==> src/rtl/instr_fetch_issue.sv <==
// Instruction front end: walks byte-wide program memory, gathers 0/1/2 operands per opcode
// and presents {opcode, operand_a, operand_b} to the execute stage over valid/ready.
module instr_fetch_issue #(
  parameter int unsigned AW         = 8,
  parameter int unsigned START_ADDR = 0
) (
  input  logic          clk_i,
  input  logic          rst_ni,
  input  logic          start_i,
  output logic          mem_ren_o,
  output logic [AW-1:0] mem_addr_o,
  input  logic [7:0]    mem_rdata_i,
  output logic          issue_valid_o,
  input  logic          issue_ready_i,
  output logic [7:0]    instr_o,
  output logic [7:0]    operand_a_o,
  output logic [7:0]    operand_b_o,
  output logic          busy_o,
  output logic          halted_o,
  output logic [AW-1:0] pc_o,
  output logic [15:0]   issue_count_o
);

  localparam logic [AW-1:0] StartPc = AW'(START_ADDR);
  localparam logic [7:0]    OpHalt  = 8'h13;

  typedef enum logic [3:0] {
    StIdle, StFOpc, StDOpc, StFA, StCA, StFB, StCB, StIssue, StHalted
  } state_e;

  state_e        state_q, state_d;
  logic [AW-1:0] pc_q;
  logic          mem_end_q;
  logic [7:0]    instr_q, operand_a_q, operand_b_q;
  logic [15:0]   issue_count_q;
  logic          mem_ren_q, issue_valid_q, busy_q, halted_q;
  logic          fetch;

  function automatic logic [1:0] opnd_cnt(input logic [7:0] op);
    if (op <= 8'h0B)      return 2'd2;
    else if (op <= 8'h14) return 2'd1;
    else                  return 2'd0;
  endfunction

  assign fetch = (state_q == StFOpc) || (state_q == StFA) || (state_q == StFB);

  always_comb begin
    state_d = state_q;
    unique case (state_q)
      StIdle:   if (start_i) state_d = StFOpc;
      StFOpc:   state_d = StDOpc;
      StDOpc:   state_d = (opnd_cnt(mem_rdata_i) == 2'd0) ? StIssue : StFA;
      StFA:     state_d = StCA;
      StCA:     state_d = (opnd_cnt(instr_q) == 2'd2) ? StFB : StIssue;
      StFB:     state_d = StCB;
      StCB:     state_d = StIssue;
      // Once the last address has been read, no further opcode is fetched.
      StIssue: begin
        if (issue_ready_i) state_d = (instr_q == OpHalt || mem_end_q) ? StHalted : StFOpc;
      end
      StHalted: state_d = StHalted;
      default:  state_d = StIdle;
    endcase
  end

  always_ff @(posedge clk_i) begin
    if (!rst_ni) begin
      state_q       <= StIdle;
      pc_q          <= StartPc;
      mem_end_q     <= 1'b0;
      instr_q       <= 8'h00;
      operand_a_q   <= 8'h00;
      operand_b_q   <= 8'h00;
      issue_count_q <= 16'h0000;
      mem_ren_q     <= 1'b0;
      issue_valid_q <= 1'b0;
      busy_q        <= 1'b0;
      halted_q      <= 1'b0;
    end else begin
      state_q       <= state_d;
      // Status outputs are registered from the next state so they line up with state_q.
      mem_ren_q     <= (state_d == StFOpc) || (state_d == StFA) || (state_d == StFB);
      issue_valid_q <= (state_d == StIssue);
      busy_q        <= (state_d != StIdle) && (state_d != StHalted);
      halted_q      <= (state_d == StHalted);
      if (fetch) begin
        pc_q <= pc_q + AW'(1);
        if (&pc_q) mem_end_q <= 1'b1;
      end
      case (state_q)
        StDOpc: begin
          instr_q     <= mem_rdata_i;
          operand_a_q <= 8'h00;
          operand_b_q <= 8'h00;
        end
        StCA:    operand_a_q <= mem_rdata_i;
        StCB:    operand_b_q <= mem_rdata_i;
        StIssue: begin
          if (issue_ready_i && issue_count_q != 16'hFFFF) issue_count_q <= issue_count_q + 16'd1;
        end
        default: ;
      endcase
    end
  end

  assign mem_ren_o     = mem_ren_q;
  assign mem_addr_o    = pc_q;
  assign pc_o          = pc_q;
  assign issue_valid_o = issue_valid_q;
  assign instr_o       = instr_q;
  assign operand_a_o   = operand_a_q;
  assign operand_b_o   = operand_b_q;
  assign busy_o        = busy_q;
  assign halted_o      = halted_q;
  assign issue_count_o = issue_count_q;

endmodule

==> config.mk <==
export PLATFORM = ihp-sg13g2
export DESIGN_NAME = instr_fetch_issue
export DESIGN_NICKNAME = d
export VERILOG_FILES = /design/src/rtl/instr_fetch_issue.sv
export SDC_FILE = /design/constraint.sdc
export NUM_CORES = 1
export LEC_CHECK = 0
export ABC_AREA = 1
export ABC_CLOCK_PERIOD_IN_PS = 1540
export BUFFER_PORTS_ARGS = -buffer_cell sg13g2_buf_2
export CORE_ASPECT_RATIO = 0.8
export CORE_MARGIN = 17
export CORE_UTILIZATION = 49
export CTS_CLUSTER_SIZE = 8
export DETAILED_ROUTE_END_ITERATION = 7
export PLACE_DENSITY = 0.76
export RECOVER_POWER = 50
export SYNTH_ARGS = -nofsm -noshare
export SYNTH_HDL_FRONTEND = slang
export SYNTH_SLANG_ARGS = --single-unit
==> constraint.sdc <==
create_clock -name clk_i -period 1.54 [get_ports clk_i]
set_input_delay 0.231 -clock clk_i [delete_from_list [all_inputs] [get_ports clk_i]]
set_output_delay 0.231 -clock clk_i [all_outputs]
set_load 0.1 [all_outputs]
### After elaboration in Yosys (flattened, before gate mapping)

Cells that the tools add are included.

| word-level totals | value |
|---|---|
| register bits | 57 |
| input bits | 12 |
| output and inout bits | 60 |
| logic and storage cells | 62 |

| cells by class | value |
|---|---|
| $add $sub $neg | 2 |
| $lt $le $gt $ge | 4 |
| equality and inequality tests | 17 |
| multiplexer cells | 14 |
| reduce and logical (&&, ||, !) cells | 14 |

Operators by type and width:

| kind | number |
|---|---|
| $pmux W4 S9 | 1 |
| $pmux W8 S2 | 2 |
| $eq A4 B3 Y1 const B | 6 |
| $add A16 B1 Y16 const B | 1 |
| $le A8 B4 Y1 const B | 2 |
| $le A8 B5 Y1 const B | 2 |
| $ne A16 B16 Y1 const B | 1 |
| $eq A4 B2 Y1 const B | 3 |
| $mux W4 | 3 |
| $mux W2 | 5 |
| $reduce_and A9 Y1 | 1 |
| $add A8 B1 Y8 const B | 1 |
| $eq A4 B1 Y1 const B | 2 |
| $eq A4 B4 Y1 const B | 2 |
| $eq A8 B5 Y1 const B | 1 |
| $logic_or A1 B1 Y1 | 5 |
| $logic_not A4 Y1 | 1 |
| $ne A4 B4 Y1 const B | 1 |
| $reduce_bool A2 Y1 | 2 |
| $reduce_bool A4 Y1 | 1 |
| $mux W3 | 1 |
| $eq A2 B2 Y1 const B | 1 |
| $logic_and A1 B1 Y1 | 2 |
| $logic_not A2 Y1 | 1 |
| 2 further kinds | 3 |

### Depth between registers and ports, before layout

Gate-level depths: netlist of run 1.

| logic depth | value |
|---|---|
| depth in word-level cells | 10 |
| mapped depth | 18 |

### Worst setup path after synthesis of run 1

OpenSTA, ideal clock, no wires.

| timing | value |
|---|---|
| path kind | reg-to-reg |
| from | reg issue_count_q[1] (netlist: issue_count_o[1]) |
| to | reg issue_count_q[13] (netlist: issue_count_o[13]) |
| data arrival time | 1,935 ps |
| required time | 1,415 ps |
| slack | -519 ps |
| stages on the path, launching flop included | 12 |
| period minus slack after synthesis | 2,059 ps |
| cells stage by stage | dfrbpq_1 -> nand2_2 -> nor3_2 -> nand4_1 -> nor3_2 -> nand4_1 -> nor3_2 -> nand3_1 -> buf_4 -> nand2_2 -> nand2_1 -> a21oi_2 |

| between the ends | value |
|---|---|
| cells in the longest elaborated chain, start to end | 3 |
| elaborated cells on any way between the ends | 4 |
| those cells by class | add/sub: 1; eq/ne: 1; reduce/logical: 2 |

Ends and longest elaborated chain:

| item | RTL line | text |
|---|---|---|
| from (decl) | 35 | `logic [15:0] issue_count_q;` |
| from (signal assigned) | 99 | `if (issue_ready_i && issue_count_q != 16'hFFFF) issue_count_q <= issue_count_q + 16'd1;` |
| branches (longest 3 deep; another with $add A16 B1 Y16) | n/a |  |

Parallel ways; which one is timed is not known.
A chain may end at the register's enable or synchronous reset.

### Worst setup path in the final report of run 1

| timing | value |
|---|---|
| from | reg issue_count_q[1] (netlist: issue_count_o[1]) |
| to | reg issue_count_q[9] (netlist: issue_count_o[9]) |

The elaborated chain is that of the path after synthesis.

==> results of run 1 <==
## final timing paths
| path | to | from | cells past startpoint | slack, ns |
|---|---|---|---|---|
| min reg2reg | operand_a_o[0] | operand_a_o[0] | 2 | 0.32 |
| max reg2reg | issue_count_o[9] | issue_count_o[1] | 14 | -0.14 |
| max | issue_count_o[9] | issue_count_o[1] | 14 | -0.14 |
| min | instr_o[3] | mem_rdata_i[3] | 3 | 0.19 |
## cell usage in the layout (no fill, tap or decap), types with 2 or more instances in the layout
| cell | synthesis | routed |
|---|---|---|
| buf_1 | 16 | 94 |
| nand2_2 | 2 | 10 |
| nor2_2 | 10 | 14 |
| dfrbpq_1 | 56 | 48 |
| o21ai_1 | 12 | 12 |
| tiehi | 1 | 56 |
| xnor2_1 | 11 | 11 |
| nand2_1 | 38 | 30 |
| a21o_1 | 2 | 2 |
| inv_2 | 1 | 7 |
| nand4_1 | 4 | 4 |
| nand2b_1 | 3 | 3 |
| a21oi_2 | 1 | 4 |
| nor2_1 | 49 | 45 |
| nand3_1 | 19 | 19 |
| a21oi_1 | 17 | 14 |
| nor3_1 | 11 | 11 |
| buf_8 | 1 | 4 |
| buf_4 | 1 | 10 |
| a221oi_1 | 2 | 2 |
| nor3_2 | 3 | 3 |
| nor2b_1 | 3 | 3 |
| buf_2 | 0 | 31 |
| inv_1 | 36 | 30 |
| dfrbpq_2 | 0 | 8 |
| a22oi_1 | 17 | 17 |
## final cells by class
class | instances | area (um^2)
fillers | 522 | 3190
inverters | 38 | 232
repair buffers | 124 | 1070
flip-flops and latches | 56 | 2760
tie cells | 56 | 406
clock buffers | 16 | 181
multi-input cells | 205 | 1930
## power by group through the flow
| stage | combinational, uW | sequential (uW) | clock, uW |
|---|---|---|---|
| 4_1_cts | 1180 | 2310 | 593 |
| 3_3_place_gp | 1160 | 2330 | 0 |
| 2_1_floorplan | 377 | 2860 | 0 |
| 6_report | 1150 | 2310 | 577 |
| 5_1_grt | 1230 | 2320 | 644 |
| 3_5_place_dp | 1170 | 2340 | 0 |
## per-layer routing
layer	global-route usage (%)	vias to the layer above	share of wire, %
Metal5	0	-	0
Metal4	0	0	3.3
Metal3	11.8	66	42
Metal2	20.6	1105	55
Metal1	-	1366	-
## through the flow
| step | hold WS (ns) | instance area, um^2 | setup slack [ns] | utilization, % |
|---|---|---|---|---|
| 2_1_floorplan | 0.278 | 5420 | -0.330 | - |
| 3_3_place_gp | 0.300 | 6150 | 0.0602 | 63.0 |
| 3_5_place_dp | 0.305 | 6150 | -0.106 | 63.0 |
| 4_1_cts | 0.175 | 6580 | -0.0714 | 67.4 |
| 5_1_grt | 0.164 | 6580 | -0.299 | 67.3 |
| 6_report | 0.187 | 6580 | -0.136 | 67.3 |
## logic make-up after synthesis
group / synth area share (%)
AOI/OAI and AO/OA: 10.3
xor gates and xnor gates: 3.20
DFF: 54.9
other: 0.145
buffers and inverters: 7.52
and+or+nand+nor: 23.9
## worst max-delay path, delay by kind of cell, from the launching register on
kind / cells / cell delay (ns)
buffers and inverters: 4 / 0.41
and+or+nand+nor: 10 / 0.95
DFF: 1 / 0.20
## sequential cells by signal, indices dropped and copies added (netlist names)
name	flops
issue_count_o	16
instr_o	8
mem_addr_o	8
operand_a_o	8
operand_b_o	8
state_q	4
busy_o	1
issue_valid_o	1
mem_end_q	1
mem_ren_o	1
## what timing repair did
| item | 4_1_cts | 5_1_grt |
|---|---|---|
| setup buffers | 20 | 6 |
| endpoints found under the hold margin | 0 | 0 |
| hold buffers | 0 | 0 |
| resized for setup | 15 | 16 |
| pin swaps | 11 | 15 |
| endpoints found under the setup margin | 14 | 20 |
==> impl_metrics.json, run 1 <==
{
  "synth.cells.most_frequent": "dfrbpq_1, nor2_1, nand2_1",
  "final_setup_fails": 14,
  "gp_congestion": 0.514,
  "timing.final.ws_setup_ns": -0.136,
  "cap_violations": 0,
  "p_comb_share_pct": 28.5,
  "clockPowerShare_pct": 14.3,
  "tot_pwr_uw": 4030,
  "cts_buffers": 9,
  "total_switching_power_uw": 1330,
  "drt_wl_total_mm": 10.5,
  "antenna_cells_inserted": 0,
  "critical_path.slowest_cell": "dfrbpq_2",
  "final_report_hold_violation_count": 0,
  "timing.critical_path.from_type": "flop",
  "synthesis.area_per_instance_um2": 15.7,
  "grt.overflow.total": 0,
  "clk_pin_slew_ns": 0.05,
  "yosys_most_used_dff": "dfrbpq_1",
  "violated_checks": "setup timing",
  "pwr_density_cell_nw_per_um2": 614,
  "setup.worst_path.class": "flop to flop",
  "drv_fanout": 0,
  "clk-insertion-delay-late_ns": 0.23,
  "power_switching_share_pct": 32.9,
  "design.portCount": 72,
  "drcViolationCount": 0,
  "cts_max_path_buffers": 2,
  "syn_inst": 318,
  "maxSlewHeadroom_pct": 82.7,
  "routed-wl-metal4_um": 345,
  "floorplan.die.height_um": 124,
  "yosys.area.top_type": "dfrbpq_1",
  "wire_length_of_the_first_global_routing_pass_mm": 16.3,
  "fmaxAchievable_mhz": 597,
  "p_int_uw": 2710,
  "slew_at_the_pin_closest_to_its_max_slew_limit_ns": 0.434,
  "cp-end-kind": "flop",
  "hold_class": "primary input to flop",
  "detail_route.first_pass.iterations": 4,
  "syn_to_final_growth_pct": 31.6,
  "power.static_leakage_uw": 0.224,
  "route.detailed.vias_per_inst": 5.13,
  "finalMaxSlewViolations": 0,
  "initial_utilization_pct": 51.2,
  "grt_antenna_before_repair": 0,
  "yosysWarningCount": 1,
  "cp_cell_sequence": "nand2_2, buf_2, nor3_2, nand4_1, buf_2, nor3_2, nand4_1, nor3_2, nand3_1, buf_4, buf_8, nand3_1, nand2_1, nor2_1",
  "vias": 2537,
  "core_region_area_um2": 9770,
  "netlist_area_um2": 5000,
  "worst-endpoint-required_ns": 1.65,
  "layoutNonFillerInstCount": 495,
  "fin_skew_ns": 0.00765,
  "post-dp-hpwl_mm": 8.02,
  "fp.dieArea_um2": 18300,
  "detailroute.wirelength.metal3_mm": 4.40,
  "layout-drive-gt1-share_pct": 18.8,
  "floorplan.tapcells": 0,
  "grt_start_max_net_pins": 9,
  "die_width_um": 147,
  "place.detailed.instances": 456,
  "tritoncts_clock_tree": "built",
  "netlist.area_leader.share_pct": 54.9,
  "synth_sequential_area_ratio_pct": 54.9,
  "clk_root_buffer_cell": "buf_4",
  "placement.io_buffers": 71,
  "rows": 23,
  "design.final.nets": 502,
  "antenna_left": 0,
  "finalCritPeriodShare_pct": 109,
  "netlist-cell-type-count": 26,
  "timing.critical_path.arrival_ns": 1.79,
  "vias_in_the_first_global_route": 2625,
  "synthMostInstantiatedCell": "dfrbpq_1",
  "cts.htree.levels": 3,
  "final_period_minus_worst_setup_slack_ns": 1.68,
  "critPathMaxStageDelay_ns": 0.20,
  "worst-path-max-fanout": 7,
  "sequentialPowerShare_pct": 57.2,
  "critPathMostFrequentCell": "nor3_2",
  "detail_route.wirelength.metal2_mm": 5.74,
  "timing.setup.tns_ns": -1.62,
  "cts_num_sinks": 56,
  "drtIter0Drc": 155,
  "post_drt_wl_per_cell_um": 21.2,
  "power.ir.vdd_worst_mv": 12.9,
  "grt_setup_unrepaired": "true",
  "outcome": "finished with violations",
  "global_route.usage.total_pct": 7.84,
  "synth.area.top_cells": "dfrbpq_1, nor2_1, nand2_1",
  "synth.ff_latch_count": 56
}
Note: power is estimated with default switching activity, not from simulation.
==> run 2: changes to the inputs <==
--- a/config.mk
+++ b/config.mk
@@ -8,7 +8,6 @@
 export ABC_AREA = 1
 export ABC_CLOCK_PERIOD_IN_PS = 1540
 export BUFFER_PORTS_ARGS = -buffer_cell sg13g2_buf_2
-export CORE_ASPECT_RATIO = 0.8
 export CORE_MARGIN = 17
 export CORE_UTILIZATION = 49
 export CTS_CLUSTER_SIZE = 8
==> run 2 against run 1 <==
  * The run still ends with setup timing unresolved
  * Core utilization fell by 1.6 points
  * Worst setup slack improved by 0.057 ns
  * Maximum frequency rose by 3.5%
  * First-iteration DRC count fell by 20%
  * Critical path type unchanged
  * Critical endpoint is now issue_count_o[1]
  * Largest power group unchanged
  * Highest routed layer unchanged
==> impl_metrics.json, run 2 (synthesis gave the netlist of run 1 again) <==
{
  "outcome": "finished with violations",
  "violated_checks": "setup timing",
  "detail_route.wirelength.metal2_mm": 5.39,
  "cts_buffers": 9,
  "pwr_density_cell_nw_per_um2": 624,
  "grt.overflow.total": 0,
  "global_route.usage.total_pct": 7.41,
  "layout_commonest_cell": "buf_2",
  "fin_skew_ns": 0.00532,
  "vias": 2432,
  "vias_in_the_first_global_route": 2498,
  "initial_utilization_pct": 50.7,
  "maxSlewHeadroom_pct": 85.0,
  "tritoncts_clock_tree": "built",
  "final_period_minus_worst_setup_slack_ns": 1.62,
  "placed_area_um2": 6110,
  "fmaxAchievable_mhz": 618,
  "floorplan.die.height_um": 135,
  "gp_congestion": 0.524,
  "fill_cells": 517,
  "floorplan.tapcells": 0,
  "post-dp-hpwl_mm": 7.52,
  "timing.critical_path.from_type": "flop",
  "die_width_um": 135,
  "cts.htree.levels": 3,
  "clk_pin_slew_ns": 0.05,
  "antenna_left": 0,
  "setup.worst_path.class": "flop to flop",
  "final_setup_fails": 14,
  "drtIter0Drc": 124,
  "design.portCount": 72,
  "final_report_hold_violation_count": 0,
  "fin_area_um2": 6480,
  "power.static_leakage_uw": 0.240,
  "cts_max_path_buffers": 2,
  "cap_violations": 0,
  "cts_hold_buf": 0,
  "cp-end-kind": "flop",
  "core_region_area_um2": 9860,
  "placement.io_buffers": 71,
  "grt_antenna_before_repair": 0,
  "drt_wl_total_mm": 9.69,
  "layout-drive-gt1-share_pct": 25.7,
  "timing.final.ws_setup_ns": -0.0789,
  "routed-wl-metal4_um": 124,
  "timing.critical_path.arrival_ns": 1.74,
  "wire_length_of_the_first_global_routing_pass_mm": 15.1,
  "fp.dieArea_um2": 18200,
  "detail_route.first_pass.iterations": 5,
  "worst-endpoint-required_ns": 1.66,
  "grt_setup_unrepaired": "true",
  "clk_root_buffer_cell": "buf_4",
  "hold_class": "primary input to flop",
  "post_drt_wl_per_cell_um": 20.3,
  "detailroute.wirelength.metal3_mm": 4.17,
  "clk-insertion-delay-late_ns": 0.24,
  "timing.setup.tns_ns": -0.649,
  "drv_fanout": 0,
  "seqCellArea_um2": 2760,
  "slew_at_the_pin_closest_to_its_max_slew_limit_ns": 0.376,
  "grt_start_max_net_pins": 9,
  "route.detailed.vias_per_inst": 5.09,
  "syn_to_final_growth_pct": 29.8,
  "tot_pwr_uw": 4050,
  "finalCritPeriodShare_pct": 105,
  "cts_num_sinks": 56,
  "multi_input_comb_area_um2": 1910,
  "drcViolationCount": 0,
  "design.final.nets": 485,
  "rows": 26,
  "layout_common_cells": "buf_2, tiehi, dfrbpq_1",
  "final_core_util_pct": 65.8,
  "antenna_cells_inserted": 0,
  "largest_register_ffs": 16,
  "power.ir.vdd_worst_mv": 8.77,
  "worst-path-max-fanout": 8,
  "finalMaxSlewViolations": 0
}
-- run 2: changes by cell type in the layout (fill, tap and decap cells not counted), sizes merged --
| cell | delta |
|---|---|
| buf | -17 |
-- run 2: layer usage --
metal	global-route usage (%)	vias to the layer above	share of wire [%]
Metal1	-	1337	-
Metal2	19.0	1071	56
Metal3	11.5	24	43
Metal4	0	0	1.3
Metal5	0	-	0
-- run 2: worst paths after layout --
check / start / endpoint / slack (ns) / cells after the start
setup reg to reg: issue_count_o[0] / issue_count_o[1] / -0.08 / 12
hold reg to reg: issue_count_o[3] / issue_count_o[3] / 0.32 / 2
hold / removal: mem_rdata_i[7] / instr_o[7] / 0.18 / 3
setup / recovery: issue_count_o[0] / issue_count_o[1] / -0.08 / 12
-- run 2: worst max-delay path, stage by stage, from the launching register on --
cell	delay, ns
dfrbpq_2	0.20
nand2_2	0.07
nor3_2	0.10
nand4_1	0.16
nor3_2	0.14
nand4_1	0.17
nor3_2	0.14
nand3_1	0.15
buf_2	0.14
buf_8	0.09
nand3_1	0.04
nand2_1	0.06
nor2_1	0.06
-- run 2: repair_timing --
action                     in CTS  in global routing
hold endpoints to repair        0                  0
resized for setup               0                 19
setup buffers                   0                 15
setup endpoints to repair       0                 17
-- run 2: metrics by stage --
stage | hold WS (ns) | instances | worst slack [ns]
final | 0.184 | 478 | -0.0789
after floorplan | 0.278 | 373 | -0.330
after detailed placement | 0.301 | 453 | 0.0333
after global routing | 0.164 | 478 | -0.203
after global placement | 0.291 | 453 | 0.0904
after CTS | 0.176 | 469 | 0.00375
-- run 2: report_power, final --
part | switching [uW] | internal, uW | total [uW]
clock network | 308 | 267 | 574
logic | 929 | 247 | 1180
registers | 77.5 | 2220 | 2300
-- run 2: cell type report --
| type | count | area share (%) |
|---|---|---|
| sequential | 56 | 42.5 |
| tie | 56 | 6.27 |
| clock buffer | 16 | 2.80 |
| inverter | 38 | 3.67 |
| timing repair buffer | 107 | 15.3 |
| multi-input combinational | 205 | 29.5 |
==> run 3: changes to the inputs <==
--- a/config.mk
+++ b/config.mk
@@ -6,13 +6,13 @@
 export NUM_CORES = 1
 export LEC_CHECK = 0
 export ABC_AREA = 1
-export ABC_CLOCK_PERIOD_IN_PS = 1540
+export ABC_CLOCK_PERIOD_IN_PS = 1970
 export BUFFER_PORTS_ARGS = -buffer_cell sg13g2_buf_2
 export CORE_MARGIN = 17
-export CORE_UTILIZATION = 49
+export CORE_UTILIZATION = 58
 export CTS_CLUSTER_SIZE = 8
 export DETAILED_ROUTE_END_ITERATION = 7
-export PLACE_DENSITY = 0.76
+export PLACE_DENSITY = 0.85
 export RECOVER_POWER = 50
 export SYNTH_ARGS = -nofsm -noshare
 export SYNTH_HDL_FRONTEND = slang
==> constraint.sdc (replaced) <==
create_clock -name clk_i -period 1.97 [get_ports clk_i]
set_input_delay 0.2955 -clock clk_i [delete_from_list [all_inputs] [get_ports clk_i]]
set_output_delay 0.2955 -clock clk_i [all_outputs]
set_load 0.1 [all_outputs]
==> run 3 against run 2 <==
  * The run now ends clean
  * Critical path type unchanged
  * Total power is 23% lower
  * Largest power group unchanged
  * Design area is 4.3% lower
  * Core utilization is 8.5 points higher
==> impl_metrics.json, run 3 (synthesis gave the netlist of run 1 again) <==
{
  "slew_at_the_pin_closest_to_its_max_slew_limit_ns": 0.446,
  "clk-insertion-delay-late_ns": 0.23,
  "fill_cells": 441,
  "detail_route.first_pass.iterations": 4,
  "worst-path-max-fanout": 6,
  "layout-drive-gt1-share_pct": 11.0,
  "tritoncts_clock_tree": "built",
  "fp.dieArea_um2": 16100,
  "floorplan.tapcells": 0,
  "grt.overflow.total": 0,
  "layout_common_cells": "buf_1, tiehi, dfrbpq_1",
  "layout_commonest_cell": "buf_1",
  "power.ir.vdd_worst_mv": 7.50,
  "gp_congestion": 0.514,
  "final_report_hold_violation_count": 0,
  "clk_pin_slew_ns": 0.05,
  "timing.critical_path.from_type": "flop",
  "cp-end-kind": "flop",
  "largest_register_ffs": 16,
  "design.portCount": 72,
  "finalMaxSlewViolations": 0,
  "syn_to_final_growth_pct": 24.3,
  "final_period_minus_worst_setup_slack_ns": 1.84,
  "pwr_density_cell_nw_per_um2": 505,
  "finalCritPeriodShare_pct": 93.4,
  "place.detailed.instances": 445,
  "maxSlewHeadroom_pct": 82.2,
  "critical-path-top-delay-family": "simple AND/OR/NAND/NOR gates",
  "grt_start_max_net_pins": 9,
  "tot_pwr_uw": 3130,
  "drtIter0Drc": 141,
  "detailroute.wirelength.metal3_mm": 3.90,
  "cts.htree.levels": 3,
  "hold_class": "primary input to flop",
  "antenna_left": 0,
  "cts_max_path_buffers": 2,
  "rows": 24,
  "worst-endpoint-required_ns": 2.07,
  "placement.io_buffers": 71,
  "vias_in_the_first_global_route": 2457,
  "core_region_area_um2": 8360,
  "cts_buffers": 9,
  "design.final.nets": 480,
  "route.detailed.vias_per_inst": 5.21,
  "outcome": "completed",
  "critPathMaxStageDelay_ns": 0.22,
  "power.static_leakage_uw": 0.150,
  "antenna_cells_inserted": 0,
  "critPathBufInv": 3,
  "grt_antenna_before_repair": 0,
  "routed-wl-metal4_um": 213,
  "initial_utilization_pct": 59.8,
  "drt_wl_total_mm": 9.52,
  "die_width_um": 127,
  "cp_cell_sequence": "nand2_2, nor3_2, nand4_1, buf_2, nor3_2, nand4_1, nor3_2, nand3_1, buf_2, buf_2, nand3_1, nand2_1, nor2_1",
  "wire_length_of_the_first_global_routing_pass_mm": 14.9,
  "fmaxAchievable_mhz": 543,
  "fin_skew_ns": 0.00917,
  "cap_violations": 0,
  "global_route.usage.total_pct": 8.15,
  "post-dp-hpwl_mm": 7.48,
  "vias": 2463,
  "post_drt_wl_per_cell_um": 20.1,
  "floorplan.die.height_um": 127,
  "setup.worst_path.class": "flop to flop",
  "detail_route.wirelength.metal2_mm": 5.38,
  "drv_fanout": 0,
  "cts_num_sinks": 56,
  "layoutNonFillerInstCount": 473,
  "clk_root_buffer_cell": "buf_4",
  "drcViolationCount": 0,
  "timing.critical_path.arrival_ns": 1.94,
  "critical_path.slowest_cell": "dfrbpq_2",
  "cts_hold_buf": 0,
  "final_setup_fails": 0
}
run 3: changes by cell type in the layout (fill, tap and decap cells not counted), sizes merged:
cell | previous run | this run
buf | 123 | 118
run 3: metrics by stage:
| stage | TNS (ns) | utilization [%] | cell area (um^2) | hold slack (ns) | setup slack (ns) |
|---|---|---|---|---|---|
| after floorplan | 0 | - | 5400 | 0.278 | 0.0890 |
| after CTS | 0 | 74.3 | 6210 | 0.248 | 0.106 |
| after global routing | -0.737 | 74.3 | 6210 | 0.247 | -0.0762 |
| final | 0 | 74.3 | 6210 | 0.256 | 0.129 |
| after detailed placement | 0 | 72.1 | 6030 | 0.302 | 0.118 |
| after global placement | 0 | 72.1 | 6030 | 0.297 | 0.210 |
run 3: worst register-to-register path, stage delays in order, from the launching register on:
cell	delay, ns
dfrbpq_2	0.22
nand2_2	0.08
nor3_2	0.16
nand4_1	0.15
buf_2	0.12
nor3_2	0.16
nand4_1	0.20
nor3_2	0.13
nand3_1	0.13
buf_2	0.11
buf_2	0.09
nand3_1	0.04
nand2_1	0.05
nor2_1	0.06
run 3: worst paths after layout:
path	from	endpoint	slack [ns]	cells after the start
worst max-delay path	issue_count_o[0]	issue_count_o[1]	0.13	13
worst max register to register	issue_count_o[0]	issue_count_o[1]	0.13	13
worst min-delay path	mem_rdata_i[3]	instr_o[3]	0.26	3
worst min register to register	mem_end_q	mem_end_q	0.31	2
run 3: power by group:
group          switching (uW)  internal [uW]
logic                     727            155
registers                63.7           1740
clock network             245            209
total                    1040           2100
run 3: area by class of cell:
type	count	area (um^2)	share of cell area, %
multi-input cells	205	1870	30.1
flip-flops and latches	56	2750	44.3
tie cells	56	406	6.55
inverters	38	221	3.57
repair buffers	102	778	12.5
clock buffers	16	181	2.92
run 3: repair_timing:
action,4_1_cts,5_1_grt
endpoints found under the hold margin,0,0
setup endpoints to repair,0,11
gates resized for setup,0,2
setup buffers,0,12
run 3: routing by layer:
layer   share of wire [%]  GRT usage [%]  vias up
Metal5               0.25              0        -
Metal4                2.2              0        2
Metal3                 41           12.3       41
Metal2                 57           21.4     1098
Metal1                  -              -     1322
